**config.mk**
```make
export PLATFORM = ihp-sg13g2
export DESIGN_NAME = keypad_scanner_flat
export DESIGN_NICKNAME = d
export VERILOG_FILES = /design/src/rtl/keypad_scanner_if.sv /design/src/rtl/keypad_scanner.sv /design/src/flat_wrapper.sv
export SDC_FILE = /design/constraint.sdc
export NUM_CORES = 1
export LEC_CHECK = 0
export BUFFER_PORTS_ARGS = -buffer_cell sg13g2_buf_2
export CORE_UTILIZATION = 55
export CTS_CLUSTER_DIAMETER = 80
export DETAILED_ROUTE_END_ITERATION = 10
export PLACE_DENSITY = 0.77
export SKIP_LAST_GASP = 1
export SLEW_MARGIN = 40
export SYNTH_ARGS = -nofsm -noshare
export SYNTH_HDL_FRONTEND = slang
export SYNTH_SLANG_ARGS = --single-unit
```
**constraint.sdc**
```tcl
create_clock -name clk_i -period 1.4 [get_ports clk_i]
set_clock_uncertainty 0.05 [all_clocks]
set_input_delay 0.21 -clock clk_i [delete_from_list [all_inputs] [get_ports clk_i]]
set_output_delay 0.21 -clock clk_i [all_outputs]
set_load 0.02 [all_outputs]
```
**src/rtl/keypad_scanner_if.sv**
```systemverilog
// Keypad scanner signal bundle: timebase tick, matrix rows/columns and the
// decoded key outputs. The scanner is the slave; board/consumer logic is the master.
interface keypad_scanner_if;
  logic       ce1ms;
  logic [3:0] row_n;
  logic [3:0] col_n;
  logic [3:0] key;
  logic       key_valid;
  logic       key_down;

  modport master (
    output ce1ms,
    output row_n,
    input  col_n,
    input  key,
    input  key_valid,
    input  key_down
  );

  modport slave (
    input  ce1ms,
    input  row_n,
    output col_n,
    output key,
    output key_valid,
    output key_down
  );
endinterface

```
**src/rtl/keypad_scanner.sv**
```systemverilog
// 4x4 matrix keypad scanner with ce1ms-based press/release debounce.
// Optional auto-repeat of key_valid while held: define KEYPAD_SCAN_REPEAT_EN.
//
// state       | meaning
// SCAN        | drive one column, sample rows on its last settle cycle
// DEB_PRESS   | latched row must stay low for DEBOUNCE_MS ticks
// PRESSED     | key accepted, watching the latched row for release
// DEB_RELEASE | latched row must stay high for DEBOUNCE_MS ticks
module keypad_scanner #(
  parameter int SETTLE_CYCLES   = 4,
  parameter int DEBOUNCE_MS     = 20,
  parameter int REPEAT_DELAY_MS = 500,
  parameter int REPEAT_RATE_MS  = 100
) (
  input  logic              clk_i,
  input  logic              rst_i,
  keypad_scanner_if.slave   kp
);

  localparam int MS_MAX_A = (DEBOUNCE_MS > REPEAT_DELAY_MS) ? DEBOUNCE_MS : REPEAT_DELAY_MS;
  localparam int MS_MAX   = (MS_MAX_A > REPEAT_RATE_MS) ? MS_MAX_A : REPEAT_RATE_MS;
  localparam int CNT_W    = $clog2(MS_MAX + 1);
  localparam int SET_W    = $clog2(SETTLE_CYCLES);

  typedef enum logic [1:0] {
    SCAN        = 2'd0,
    DEB_PRESS   = 2'd1,
    PRESSED     = 2'd2,
    DEB_RELEASE = 2'd3
  } state_e;

  state_e           state_q;
  logic [3:0]       row_s1_q;
  logic [3:0]       row_s2_q;
  logic [1:0]       col_q;
  logic [1:0]       row_sel_q;
  logic [SET_W-1:0] settle_q;
  logic [CNT_W-1:0] ms_q;
  logic [3:0]       col_n_q;
  logic [3:0]       key_q;
  logic             key_valid_q;
  logic             key_down_q;

  logic [1:0]       col_d;
  logic [1:0]       low_row;
  logic             any_low;
  logic             row_high;

`ifdef KEYPAD_SCAN_REPEAT_EN
  logic [CNT_W-1:0] rep_q;
  logic             rep_first_q;
  logic [CNT_W-1:0] rep_target;

  assign rep_target = rep_first_q ? CNT_W'(REPEAT_DELAY_MS - 1) : CNT_W'(REPEAT_RATE_MS - 1);
`endif

  assign col_d    = col_q + 2'd1;
  assign any_low  = ~&row_s2_q;
  assign row_high = row_s2_q[row_sel_q];

  // Lowest-numbered low row wins when several keys share the column.
  always_comb begin
    low_row = 2'd0;
    for (int i = 3; i >= 0; i--) begin
      if (!row_s2_q[i]) low_row = 2'(i);
    end
  end

  always_ff @(posedge clk_i) begin
    if (rst_i) begin
      state_q     <= SCAN;
      row_s1_q    <= 4'hF;
      row_s2_q    <= 4'hF;
      col_q       <= 2'd0;
      row_sel_q   <= 2'd0;
      settle_q    <= '0;
      ms_q        <= '0;
      col_n_q     <= 4'b1110;
      key_q       <= 4'd0;
      key_valid_q <= 1'b0;
      key_down_q  <= 1'b0;
`ifdef KEYPAD_SCAN_REPEAT_EN
      rep_q       <= '0;
      rep_first_q <= 1'b1;
`endif
    end else begin
      row_s1_q    <= kp.row_n;
      row_s2_q    <= row_s1_q;
      key_valid_q <= 1'b0;

      case (state_q)
        SCAN: begin
          if (settle_q == SET_W'(SETTLE_CYCLES - 1)) begin
            settle_q <= '0;
            if (any_low) begin
              row_sel_q <= low_row;
              ms_q      <= '0;
              state_q   <= DEB_PRESS;
            end else begin
              col_q   <= col_d;
              col_n_q <= ~(4'b0001 << col_d);
            end
          end else begin
            settle_q <= settle_q + SET_W'(1);
          end
        end

        // A row change beats a coincident tick: it is checked first.
        DEB_PRESS: begin
          if (row_high) begin
            ms_q    <= '0;
            col_q   <= col_d;
            col_n_q <= ~(4'b0001 << col_d);
            state_q <= SCAN;
          end else if (kp.ce1ms) begin
            if (ms_q == CNT_W'(DEBOUNCE_MS - 1)) begin
              ms_q        <= '0;
              key_q       <= {row_sel_q, col_q};
              key_valid_q <= 1'b1;
              key_down_q  <= 1'b1;
              state_q     <= PRESSED;
`ifdef KEYPAD_SCAN_REPEAT_EN
              rep_q       <= '0;
              rep_first_q <= 1'b1;
`endif
            end else begin
              ms_q <= ms_q + CNT_W'(1);
            end
          end
        end

        PRESSED: begin
          if (row_high) begin
            ms_q    <= '0;
            state_q <= DEB_RELEASE;
`ifdef KEYPAD_SCAN_REPEAT_EN
            rep_q   <= '0;
          end else if (kp.ce1ms) begin
            if (rep_q == rep_target) begin
              rep_q       <= '0;
              rep_first_q <= 1'b0;
              key_valid_q <= 1'b1;
            end else begin
              rep_q <= rep_q + CNT_W'(1);
            end
`endif
          end
        end

        DEB_RELEASE: begin
          if (!row_high) begin
            ms_q    <= '0;
            state_q <= PRESSED;
          end else if (kp.ce1ms) begin
            if (ms_q == CNT_W'(DEBOUNCE_MS - 1)) begin
              ms_q       <= '0;
              key_down_q <= 1'b0;
              col_q      <= col_d;
              col_n_q    <= ~(4'b0001 << col_d);
              state_q    <= SCAN;
            end else begin
              ms_q <= ms_q + CNT_W'(1);
            end
          end
        end

        default: state_q <= SCAN;
      endcase
    end
  end

  assign kp.col_n     = col_n_q;
  assign kp.key       = key_q;
  assign kp.key_valid = key_valid_q;
  assign kp.key_down  = key_down_q;

endmodule

```
**src/flat_wrapper.sv**
```systemverilog
// flat-port wrapper written by rule: the top's interface ports become plain ports
module keypad_scanner_flat 
#(
  parameter int SETTLE_CYCLES   = 4,
  parameter int DEBOUNCE_MS     = 20,
  parameter int REPEAT_DELAY_MS = 500,
  parameter int REPEAT_RATE_MS  = 100
)
  (clk_i, rst_i, kp_ce1ms, kp_row_n, kp_col_n, kp_key, kp_key_valid, kp_key_down);
  keypad_scanner_if kp_i ();
  input  logic clk_i;
  input  logic rst_i;
  input wire logic [$bits(kp_i.ce1ms)-1:0] kp_ce1ms;
  input wire logic [$bits(kp_i.row_n)-1:0] kp_row_n;
  output wire logic [$bits(kp_i.col_n)-1:0] kp_col_n;
  output wire logic [$bits(kp_i.key)-1:0] kp_key;
  output wire logic [$bits(kp_i.key_valid)-1:0] kp_key_valid;
  output wire logic [$bits(kp_i.key_down)-1:0] kp_key_down;
  assign kp_i.ce1ms = kp_ce1ms;
  assign kp_i.row_n = kp_row_n;
  assign kp_col_n = kp_i.col_n;
  assign kp_key = kp_i.key;
  assign kp_key_valid = kp_i.key_valid;
  assign kp_key_down = kp_i.key_down;
  keypad_scanner #(.SETTLE_CYCLES(SETTLE_CYCLES), .DEBOUNCE_MS(DEBOUNCE_MS), .REPEAT_DELAY_MS(REPEAT_DELAY_MS), .REPEAT_RATE_MS(REPEAT_RATE_MS)) u_core (.clk_i(clk_i), .rst_i(rst_i), .kp(kp_i));
endmodule
```
* After elaboration in Yosys (flattened, before gate mapping)
Cells that the tools add are included.
Operators by class: add/sub/neg operators 3, multipliers 0, divide/modulo/power cells 0, $lt $le $gt $ge 1, eq/ne operators 20, shift operators 1, mux-type cells 47, bitwise operators 5, reduce and logical (&&, ||, !) cells 11
Operator list (number):
- $mux 9 | 7
- $mux 2 | 20
- $pmux 9 s4 | 1
- $mux 4 | 6
- $reduce_and 7->1 | 3
- $ne 2x1->1 const B | 7
- $pmux 4 s3 | 1
- $add 9x1->9 const B | 1
- $eq 9x5->1 const B | 1
- $mux 1 | 8
- $ne 2x2->1 const B | 4
- $pmux 2 s4 | 1
- $reduce_and 4->1 | 2
- $eq 2x2->1 const B | 3
- $ne 3x3->1 const B | 2
- $pmux 2 s3 | 1
- $reduce_and 3->1 | 2
- $add 2x1->2 const B | 2
- $not 1->1 | 4
- $not 4->4 | 1
- $reduce_or 4->1 | 1
- $shl 1x2->4 const A | 1
- $lt 2x3->1 const B | 1
- $ne 3x1->1 const B | 1
- other kinds (7) | 7
Storage, ports and cells: register bits after elaboration 35, latch bits 0, bits in writable memories 0, bits in read-only memories 0, output and inout port bits 10, logic and storage cells 99, memories kept 0

* Depth between registers and ports, before layout
Gate-level depths: netlist of the first run.
depth after elaboration 7, mapped depth 7, gate-level depth less buffers 5

* Least setup slack after synthesis of the first run
No wires, ideal clock.
path kind reg2reg, start point register u_core.row_sel_q[0], end point register u_core.ms_q[6], setup time 0.138 ns, data arrival time 0.991 ns, data required time 1.212 ns, setup slack 0.221 ns, cell stages (with the launch flop) 7, buffers on the path 1, period minus slack after synthesis 1.179 ns, path through dfrbpq_1 mux4_1 and2_1 buf_8 nor2_2 o21ai_1 a221oi_1
Between the ends: longest elaborated chain between the ends 4
Ends and longest elaborated chain:
- from (decl) | line keypad_scanner.sv:36 | logic [1:0] row_sel_q;
- from (signal assigned) | line keypad_scanner.sv:96 | row_sel_q <= low_row;
- $bmux 1 s2 * | line keypad_scanner.sv:59 | assign row_high = row_s2_q[row_sel_q];
- $mux 1 (implied by the code) * | line keypad_scanner.sv:59
- $mux 9, or another cell as far along | line keypad_scanner.sv:151 | if (!row_high) begin
- $pmux 9 s4 / $reduce_and 3->1 (equally long branches)
- to (signal assigned) | line keypad_scanner.sv:127 | ms_q <= ms_q + CNT_W'(1);
- to (signal assigned) | line keypad_scanner.sv:162 | ms_q <= ms_q + CNT_W'(1);
- to (decl) | line keypad_scanner.sv:38 | logic [CNT_W-1:0] ms_q;
Every way passes the cells marked *; elsewhere a longest branch is shown, timed or not. The select of a mux whose other input is x is not followed. A chain may end at the register's enable or synchronous reset.

* Worst setup path in the final report of the first run
start point register u_core.row_sel_q[0], end point register u_core.ms_q[7]
The elaborated chain is that of the path after synthesis.

==> summary.md, run 1 <==
| Metric | Value |
|---|---|
| CTS tree | done |
| Clock share of power | about a quarter |
| Seq pwr share | 70.5% |
| Fillers | between 200 and 300 |
| Max_cap viols | 0 |
| Share of cells above drive strength 1 | 13.7% |
| Netlist cell types | 34 |
| CTS clk-pin slew, worst paths | approximately 40 ps |
| Antenna diode count | 0 |
| IO Port Bufs | 16 |
| Die H | 111 µm |
| Row Count | 19 |
| Initial antenna violation count | 0 |
| Die W | approximately 110 µm |
| Worst slew margin | about nine tenths |
| Tap Count | 0 |
| Minimum clock period | around 1300 ps |
| Sw power | 308 µW |
| Final-report max-slew violation count | 0 |
| CTS Hold Bufs | 0 |
| Fin. Hold Viols | 0 |
| Worst-Margin Slew | approximately 210 ps |
| Setup tns final | 0 ps |
| Setup Viol. Count Final | 0 |
| Final design instance area without fill | roughly 0.0037 mm² |
| RePlAce Congestion | about 0.47 |
| Worst skew pair latency | approximately 220 ps |
| Ys flop type | dfrbpq_1 |
| CTS buffer count | 9 |
| Final net count | roughly 250 |
| DRC Markers | 0 |
| Largest net degree at the start of global routing | 9 |
| IO Pins | 17 |
| First-pass GRT wire length | ~8100 µm |
| Worst slack, placed | 73.6 ps |
| Arr. time, crit path | around 1400 ps |
| Worst IR drop on VDD | between 0.004 and 0.005 V |
| Seq cells post-synth | 35 |
| Fmax | between 700 and 800 MHz |
| Register Area | around 0.0017 mm² |
| Die Area | about 0.012 mm² |
| Kind of critical path | flop to flop |
| RSZ-0062 raised after global routing | yes |
| Syn Area/Cell | about 18 µm² |
| H-tree Lvls | 3 |
| Status | complete, no violations |
| Fin util | 69.1% |
| Worst setup margin | slightly above 80 ps |
| Clock buffer depth | 2 |
| Area of the multi-input gates | between 0.001 and 0.0015 mm² |
| P_int | ~1.6 mW |
| LEAKAGE | 121 nW |
| Crit Path Max Fanout | 7 |
| Sw frac | between 10% and 20% |
| Comb power frac | under 10% |
| Startpoint Class | flop |
| Fin crit share | about 94% |
| Area grow syn2layout | 18.7% |
| Cell area after synthesis | approximately 0.0031 mm² |
| Pwr/cell area | between 500 and 600 mW/mm² |
| Wire length per cell | between 15 and 20 µm |
| Antenna viol nets, final | 0 |
| Detailed Place HPWL | around 3700 µm |
| Critical Path End Type | flop |
| Average vias per placed instance | around 5.7 |
| Vias | 1421 |
| Post-Syn Instances | ~180 |
| Number of global-route vias before repair | approximately 1.4k |
| Drt pass-1 iters | 4 |
| Yosys warnings | 1 |
| Worst hold path type | primary input to flop |
| Drt total wl | a little under 5000 µm |
| Core region area | around 0.0054 mm² |
| Root buf cell | buf_4 |
| Sinks on Clock Net | 35 |
| Placement Cell Area | 0.00353 mm² |
| Register area share after synthesis | a little over half |
| Initial DRC count | roughly 120 |
| Total track usage | a little over 6% |
| Global route overflow | 0 |
| Max-fanout violation count | 0 |
| Worst EP required | approximately 1500 ps |
| Worst hold margin | between 100 and 150 ps |
| Initial core utilization | about 58% |
## synthesized netlist by cell type, drive strengths merged, types with 5 or more instances
library cell   n  area, µm²
dfrbpq        35       1710
o21ai          8       72.6
nand2          8       58.1
and2           7       63.5
nand3          8       72.6
inv            6       32.7
nor2b          5       45.4
nor2          13       98.0
a21oi         14        127
or2            9       83.5
buf            8       85.3
xnor2          7        102
nor3          17        154
## layer usage
layer / wire length [µm] / part of all wire [%] / track usage (%)
Metal5: 0 / 0 / 0
Metal4: 246 / 5.0 / 0.0785
Metal3: 2010 / 41 / 8.48
Metal2: 2640 / 54 / 17.0
## power groups by stage
stage                     registers, mW  clock network (mW)  logic, mW
after floorplan                    1.38                   0     0.0619
after global placement             1.38                   0     0.0846
after detailed placement           1.38                   0     0.0876
after CTS                          1.37               0.500     0.0879
after global routing               1.37               0.544      0.107
final                              1.37               0.479     0.0948
## area by class of cell
type / instances / share of cell area, %
clock buffers: 9 / 3.50
repair buffers: 31 / 6.89
clock inverters: 5 / 0.728
tie cells: 35 / 6.80
inverters: 6 / 0.874
multi-input cells: 127 / 35.3
flip-flops and latches: 35 / 45.9
## cells in the final DEF (no fill, tap or decap), drive strengths merged, types with 3 or more instances in the layout
cell type   n
a21oi      14
a22oi       3
and2        7
and3        3
buf        40
dfrbpq     35
inv        11
mux2        4
nand2       8
nand2b      4
nand3       8
nor2       13
nor2b       5
nor3       17
nor4        3
o21ai       8
or2         9
or3         4
tiehi      35
xnor2       7
## final timing paths
path                                                 endpoint  slack (ps)  cells after the start                              from
worst min-delay path            u_core.row_s1_q[2]$_SDFF_PP1_         110                      2                       kp_row_n[2]
worst max-delay path              u_core.ms_q[7]$_SDFFE_PP0P_          80                      5  u_core.row_sel_q[0]$_SDFFE_PP0P_
worst min register to register  u_core.row_s2_q[3]$_SDFF_PP1_         240                      1     u_core.row_s1_q[3]$_SDFF_PP1_
worst max register to register    u_core.ms_q[7]$_SDFFE_PP0P_          80                      5  u_core.row_sel_q[0]$_SDFFE_PP0P_
## critical path, cell delays in order (launching register included)
cell and delay (ps):
dfrbpq_1 230, mux4_1 340, or2_2 170, a21o_1 130, a21oi_1 160, and2_1 130
## stage by stage
step | power (mW) | instances
after floorplan | 1.44 | 211
after global routing | 2.02 | 248
after global placement | 1.47 | 229
after detailed placement | 1.47 | 229
final | 1.94 | 248
after CTS | 1.95 | 243
## kinds of logic (layout without fill, tap and decap cells)
family / Yosys count / count (layout) / share of synthesized area [%]
other cells: 1 / 35 / 0.231
xor+xnor: 8 / 8 / 3.69
compound gates: 27 / 27 / 8.24
buf+inv: 14 / 51 / 3.75
mux: 5 / 5 / 3.57
flops: 35 / 35 / 54.5
simple gates: 87 / 87 / 26.1
## repair_timing
action                                  CTS  global route
setup buffers                             0             5
resized for setup                         0             5
endpoints found under the setup margin    0            14
## registers in the layout (all words and copies together) (netlist names)
signal	cells
u_core.ms_q	9
u_core.kp.col_n	4
u_core.kp.key	4
u_core.row_s1_q	4
u_core.row_s2_q	4
u_core.col_q	2
u_core.row_sel_q	2
u_core.settle_q	2
u_core.state_q	2
u_core.kp.key_down	1
u_core.kp.key_valid	1
Power figures use the tool's default switching activity.
==> run 2: changes to the inputs <==
- CORE_UTILIZATION: 55 -> 58
- GPL_ROUTABILITY_DRIVEN: not set -> 1
- PLACE_DENSITY: 0.77 -> 0.81
==> run 2 against run 1 <==
Combinational power decreased by 1%. Sequential cell count unchanged. Global-route usage is 0.12 points higher. Sequential power about the same. Worst setup slack got worse by 7.0 ps. Register-to-register slack hardly changed. Routed wire length fell by 0.27%. Clock power fell by 1%. Non-clock buffer count fell by 2. Cell count is 0.81% lower. Final area shrank 0.44%. Critical path type unchanged. Largest power group unchanged. Highest routed layer unchanged.
==> summary.md, run 2 (same netlist as run 1, synthesis figures left out) <==
| Metric | Value |
|---|---|
| Max_cap viols | 0 (unchanged) |
| Row Count | 19 (unchanged) |
| P_int | 1.63 mW (about the same) |
| Drt total wl | 4880 µm (was 4900 µm) |
| Drt pass-1 iters | 4 (unchanged) |
| LEAKAGE | 114 nW (was 121 nW) |
| Fillers | 243 (was 267) |
| Worst-Margin Slew | 222 ps (was 212 ps) |
| Commonest cells after routing, fill and taps aside | dfrbpq_1 (35), tiehi (35), buf_2 (17), nor3_1 (16), a21oi_1 (14) (was dfrbpq_1 (35), tiehi (35), buf_2 (18), nor3_1 (16), a21oi_1 (14)) |
| Die W | 109 µm (was 111 µm) |
| Die Area | 0.0118 mm² (was 0.0122 mm²) |
| Sw power | 304 µW (was 308 µW) |
| Fin. Hold Viols | 0 (unchanged) |
| IO Pins | 17 (unchanged) |
| Total power | 1.94 mW (about the same) |
| First-pass GRT wire length | 8170 µm (was 8130 µm) |
| Largest register by flop count | u_core.ms_q (unchanged) |
| Kind of critical path | flop to flop (unchanged) |
| Critical Path End Type | flop (unchanged) |
| Crit Path Max Fanout | 8 (was 7) |
| Worst slew margin | 91.1% (was 91.5%) |
| Global route overflow | 0 (unchanged) |
| Pwr/cell area | 521 mW/mm² (was 519 mW/mm²) |
| Final-report max-slew violation count | 0 (unchanged) |
| Comb power frac | 4.8% (was 4.9%) |
| Seq pwr share | 70.7% (was 70.5%) |
| Number of global-route vias before repair | 1357 (was 1367) |
| Average vias per placed instance | 5.67 (was 5.73) |
| Fmax | 755 MHz (was 759 MHz) |
| Arr. time, crit path | 1360 ps (was 1370 ps) |
| Root buf cell | buf_4 (unchanged) |
| Worst r2r path cells | 5 (unchanged) |
| Worst hold path type | primary input to flop (unchanged) |
| IO Port Bufs | 16 (unchanged) |
| Initial DRC count | 144 (was 121) |
| Initial core utilization | 60.1% (was 58.2%) |
| Sw frac | 15.7% (was 15.8%) |
| Worst EP required | 1440 ps (was 1450 ps) |
| Minimum clock period | 1320 ps (about the same) |
| Antenna diode count | 0 (unchanged) |
| CTS tree | done (unchanged) |
| CTS buffer count | 9 (unchanged) |
| Clock share of power | 24.5% (was 24.6%) |
| RePlAce Congestion | 0.478 (was 0.474) |
| Share of cells above drive strength 1 | 13.4% (was 13.7%) |
| Worst setup margin | 75.3 ps (was 82.3 ps) |
| Core region area | 0.00524 mm² (was 0.00541 mm²) |
| Largest register FFs | 9 (unchanged) |
| Detailed Place HPWL | 3790 µm (was 3730 µm) |
| Crit path from | u_core.row_sel_q[0]$_SDFFE_PP0P_ (unchanged) |
| Status | complete, no violations (unchanged) |
| DRC Markers | 0 (unchanged) |
| R2R Path End | u_core.ms_q[2]$_SDFFE_PP0P_ (was u_core.ms_q[7]$_SDFFE_PP0P_) |
| Placement Cell Area | 0.00354 mm² (was 0.00353 mm²) |
| Antenna viol nets, final | 0 (unchanged) |
| Sinks on Clock Net | 35 (unchanged) |
| R2r startpoint | u_core.row_sel_q[0]$_SDFFE_PP0P_ (unchanged) |
| Tap Count | 0 (unchanged) |
| Clock buffer depth | 2 (unchanged) |
| Placed cells | 231 (was 229) |
| Worst skew pair latency | 220 ps (about the same) |
| Critical Path Sink | u_core.ms_q[2]$_SDFFE_PP0P_ (was u_core.ms_q[7]$_SDFFE_PP0P_) |
| Setup slack, reg-to-reg | 80 ps (about the same) |
| Total track usage | 6.22% (was 6.10%) |
| Max-fanout violation count | 0 (unchanged) |
| Largest net degree at the start of global routing | 9 (unchanged) |
| Fin crit share | 94.6% (was 94.1%) |
| Initial antenna violation count | 0 (unchanged) |
| Final design instance area without fill | 0.00372 mm² (was 0.00374 mm²) |
| Vias | 1396 (was 1421) |
| Final net count | 250 (was 252) |
| Area grow syn2layout | 18.2% (was 18.7%) |
| Startpoint Class | flop (unchanged) |
| Setup Viol. Count Final | 0 (unchanged) |
| Die H | 109 µm (was 111 µm) |
| Wire length per cell | 19.8 µm (was 19.7 µm) |
| Worst slack, placed | 85.8 ps (was 73.6 ps) |
| Worst IR drop on VDD | 0.00684 V (was 0.00423 V) |
| H-tree Lvls | 3 (unchanged) |
| Post-Layout Cell Count | 246 (was 248) |
| CTS clk-pin slew, worst paths | 40 ps (about the same) |
| CTS Hold Bufs | 0 (unchanged) |
## run 2: cell types whose count changed in the layout (fill, tap and decap cells not counted), sizes merged
cell	previous run	this run
buf	40	38
## run 2: power groups by stage
stage	registers [mW]	logic (mW)	clock network, mW
finish	1.37	0.0938	0.474
global route	1.37	0.107	0.541
CTS	1.37	0.0904	0.492
detailed placement	1.38	0.0897	0
global placement	1.38	0.0857	0
floorplan	1.38	0.0619	0
## run 2: routing by layer
metal	global-route usage (%)	wire, µm	share of wire [%]
Metal4	0.243	264	5.4
Metal3	8.14	1890	39
Metal5	0	0	0
Metal2	17.9	2730	56
## run 2: repair_timing
action,4_1_cts,5_1_grt
setup buffers,0,1
gates resized for setup,0,3
endpoints found under the setup margin,0,5
## run 2: how the worst min path moves through the flow
stage	from	slack [ps]	cells past startpoint	endpoint
floorplan	u_core.row_s1_q[0]$_SDFF_PP1_	220	1	u_core.row_s2_q[0]$_SDFF_PP1_
global placement	u_core.row_s1_q[1]$_SDFF_PP1_	220	1	u_core.row_s2_q[1]$_SDFF_PP1_
detailed placement	u_core.row_s1_q[1]$_SDFF_PP1_	220	1	u_core.row_s2_q[1]$_SDFF_PP1_
CTS	kp_row_n[1]	90	2	u_core.row_s1_q[1]$_SDFF_PP1_
global route	kp_row_n[1]	80	2	u_core.row_s1_q[1]$_SDFF_PP1_
finish	kp_row_n[1]	100	2	u_core.row_s1_q[1]$_SDFF_PP1_
## run 2: worst max-delay path, cell delays in order (launching register included)
cell and delay (ps):
dfrbpq_1 220, mux4_1 340, xnor2_1 200, nor3_2 150, nand3_1 120, a21oi_1 100
## run 2: area by class of cell
class	count	area, µm²	share of cell area (%)
clock inverter	5	27.2	0.731
sequential	35	1710	46.1
clock buffer	9	131	3.51
inverter	6	32.7	0.878
tie	35	254	6.83
timing repair buffer	29	241	6.48
multi-input combinational	127	1320	35.5
## run 2: metrics by stage
stage / utilization, % / TNS [ps] / hold slack [ps]
2_1_floorplan: - / 0 / 216
3_3_place_gp: 67.6 / 0 / 219
3_5_place_dp: 67.6 / 0 / 220
4_1_cts: 70.6 / 0 / 94.5
5_1_grt: 71.0 / -5.90 / 80.0
6_report: 71.0 / 0 / 103
==> run 3: changes to the inputs <==
- PLACE_DENSITY: 0.81 -> 0.91
==> run 3 against run 2 <==
Clock power barely moved. First-iteration DRC count fell by 33%. Cell count rose by 2.0%. Count of clock-buffer cells in the layout did not move. Global-route usage barely moved. Register-to-register slack got worse by 20 ps. Final area rose by 0.83%. Non-clock buffer count rose by 5. Worst setup slack got worse by 24 ps. Combinational power rose by 4.2%.
==> summary.md, run 3 (same netlist as run 1, synthesis figures left out) <==
| Metric | Value |
|---|---|
| Clock buffer depth | 2 (unchanged) |
| CTS clk-pin slew, worst paths | 40 ps (about the same) |
| Largest net degree at the start of global routing | 9 (unchanged) |
| LEAKAGE | 113 nW (was 114 nW) |
| Crit Path Max Fanout | 6 (was 8) |
| WP buf/inv | 3 (was 0) |
| DRT Metal2 WL | 2810 µm (was 2730 µm) |
| Root buf cell | buf_4 (unchanged) |
| Final net count | 255 (was 250) |
| Initial DRC count | 97 (was 144) |
| Total track usage | 6.19% (was 6.22%) |
| IO Pins | 17 (unchanged) |
| Worst slew margin | 92.3% (was 91.1%) |
| Area grow syn2layout | 19.2% (was 18.2%) |
| Worst EP required | 1460 ps (was 1440 ps) |
| Antenna viol nets, final | 0 (unchanged) |
| Fin crit share | 96.4% (was 94.6%) |
| Drt pass-1 iters | 4 (unchanged) |
| Drt total wl | 4950 µm (was 4880 µm) |
| Crit-path most repeated cell | buf_1 |
| Startpoint Class | flop (unchanged) |
| Tap Count | 0 (unchanged) |
| Max_cap viols | 0 (unchanged) |
| Average vias per placed instance | 5.59 (was 5.67) |
| H-tree Lvls | 3 (unchanged) |
| CTS Hold Bufs | 0 (unchanged) |
| Worst skew pair latency | 220 ps (about the same) |
| Setup Viol. Count Final | 0 (unchanged) |
| Placement Cell Area | 0.00354 mm² (about the same) |
| Worst hold margin | 80.5 ps (was 103 ps) |
| Setup slack, reg-to-reg | 50 ps (was 80 ps) |
| Largest register by flop count | u_core.ms_q (unchanged) |
| CTS buffer count | 9 (unchanged) |
| Slowest Stage Delay on Critical Path | 320 ps (was 340 ps) |
| IO Port Bufs | 16 (unchanged) |
| Worst-Margin Slew | 193 ps (was 222 ps) |
| Commonest cells after routing, fill and taps aside | dfrbpq_1 (35), tiehi (35), buf_2 (17), buf_1 (17), nor3_1 (16) (was dfrbpq_1 (35), tiehi (35), buf_2 (17), nor3_1 (16), a21oi_1 (14)) |
| Detailed Place HPWL | 3670 µm (was 3790 µm) |
| Max-fanout violation count | 0 (unchanged) |
| Hold depth | 2 (unchanged) |
| Fillers | 239 (was 243) |
| Die H | 109 µm (unchanged) |
| Initial core utilization | 60.1% (unchanged) |
| Share of cells above drive strength 1 | 12.4% (was 13.4%) |
| Initial antenna violation count | 0 (unchanged) |
| Final-report max-slew violation count | 0 (unchanged) |
| Setup tns final | 0 ps (unchanged) |
| Sinks on Clock Net | 35 (unchanged) |
| Core region area | 0.00524 mm² (unchanged) |
| Final design instance area without fill | 0.00375 mm² (was 0.00372 mm²) |
| Worst IR drop on VDD | 0.00440 V (was 0.00684 V) |
| Fin. Hold Viols | 0 (unchanged) |
| Vias | 1404 (was 1396) |
| Placed cells | 231 (unchanged) |
| RePlAce Congestion | 0.474 (was 0.478) |
| Number of global-route vias before repair | 1329 (was 1357) |
| Antenna diode count | 0 (unchanged) |
| First-pass GRT wire length | 7980 µm (was 8170 µm) |
| Kind of critical path | flop to flop (unchanged) |
| Pwr/cell area | 518 mW/mm² (was 521 mW/mm²) |
| Die W | 109 µm (unchanged) |
| Arr. time, crit path | 1410 ps (was 1360 ps) |
| Cell depth of the worst setup path | 8 (was 5) |
| Post-Layout Cell Count | 251 (was 246) |
| Row Count | 19 (unchanged) |
| Worst hold path type | primary input to flop (unchanged) |
| Wire length per cell | 19.7 µm (was 19.8 µm) |
| Critical-path top delay cell | mux4_1 (unchanged) |
| Worst setup margin | 51.0 ps (was 75.3 ps) |
| Worst slack, placed | 38.0 ps (was 85.8 ps) |
| Status | complete, no violations (unchanged) |
| Die Area | 0.0118 mm² (unchanged) |
| Worst r2r path cells | 8 (was 5) |
| CTS tree | done (unchanged) |
| DRC Markers | 0 (unchanged) |
| Critical Path End Type | flop (unchanged) |
| Fmax | 741 MHz (was 755 MHz) |
| Metal4 WL post-DR | 178 µm (was 264 µm) |
| CP cell instances | mux4_1 > buf_1 > nand2_1 > a22oi_1 > buf_2 > buf_1 > or3_1 > and2_1 (was mux4_1 > xnor2_1 > nor3_2 > nand3_1 > a21oi_1) |
| Minimum clock period | 1350 ps (was 1320 ps) |
| Global route overflow | 0 (unchanged) |
| Largest register FFs | 9 (unchanged) |
| Cell family with most CP delay | multiplexers (unchanged) |
| Metal3 WL | 1960 µm (was 1890 µm) |
[run 3: changes by cell type in the layout (fill, tap and decap cells not counted), sizes merged]
| cell | change |
|---|---|
| buf | +5 |
[run 3: per-layer routing]
metal / share of wire (%) / global-route usage [%]
Metal2: 57 / 17.9
Metal4: 3.6 / 0
Metal3: 40 / 8.20
Metal5: 0 / 0
[run 3: report_power, final]
group	total (mW)	internal, mW	switching (mW)
Sequential	1.37	1.35	0.0174
Combinational	0.0977	0.0375	0.0602
Clock	0.475	0.246	0.229
[run 3: path summary, 6_finish.rpt]
check	from	endpoint
hold reg to reg	u_core.row_s1_q[2]$_SDFF_PP1_	u_core.row_s2_q[2]$_SDFF_PP1_
setup reg to reg	u_core.row_sel_q[0]$_SDFFE_PP0P_	u_core.kp.col_n[2]$_SDFFE_PP1P_
setup / recovery	u_core.row_sel_q[0]$_SDFFE_PP0P_	u_core.kp.col_n[2]$_SDFFE_PP1P_
hold / removal	rst_i	u_core.kp.col_n[0]$_SDFFE_PP0P_
[run 3: through the flow]
stage | total power [mW] | utilization (%)
2_1_floorplan | 1.44 | -
3_3_place_gp | 1.47 | 67.6
3_5_place_dp | 1.47 | 67.6
4_1_cts | 1.94 | 70.6
5_1_grt | 2.01 | 71.6
6_report | 1.94 | 71.6
[run 3: cell type report]
class	instances	area [µm²]	area share [%]
clock buffer	9	131	3.48
clock inverter	5	27.2	0.725
inverter	6	32.7	0.870
multi-input combinational	127	1320	35.1
sequential	35	1710	45.7
tie	35	254	6.77
timing repair buffer	34	278	7.40
[run 3: repair_timing]
item,CTS,global route
setup buffers,0,6
resized for setup,0,1
endpoints found under the setup margin,0,11
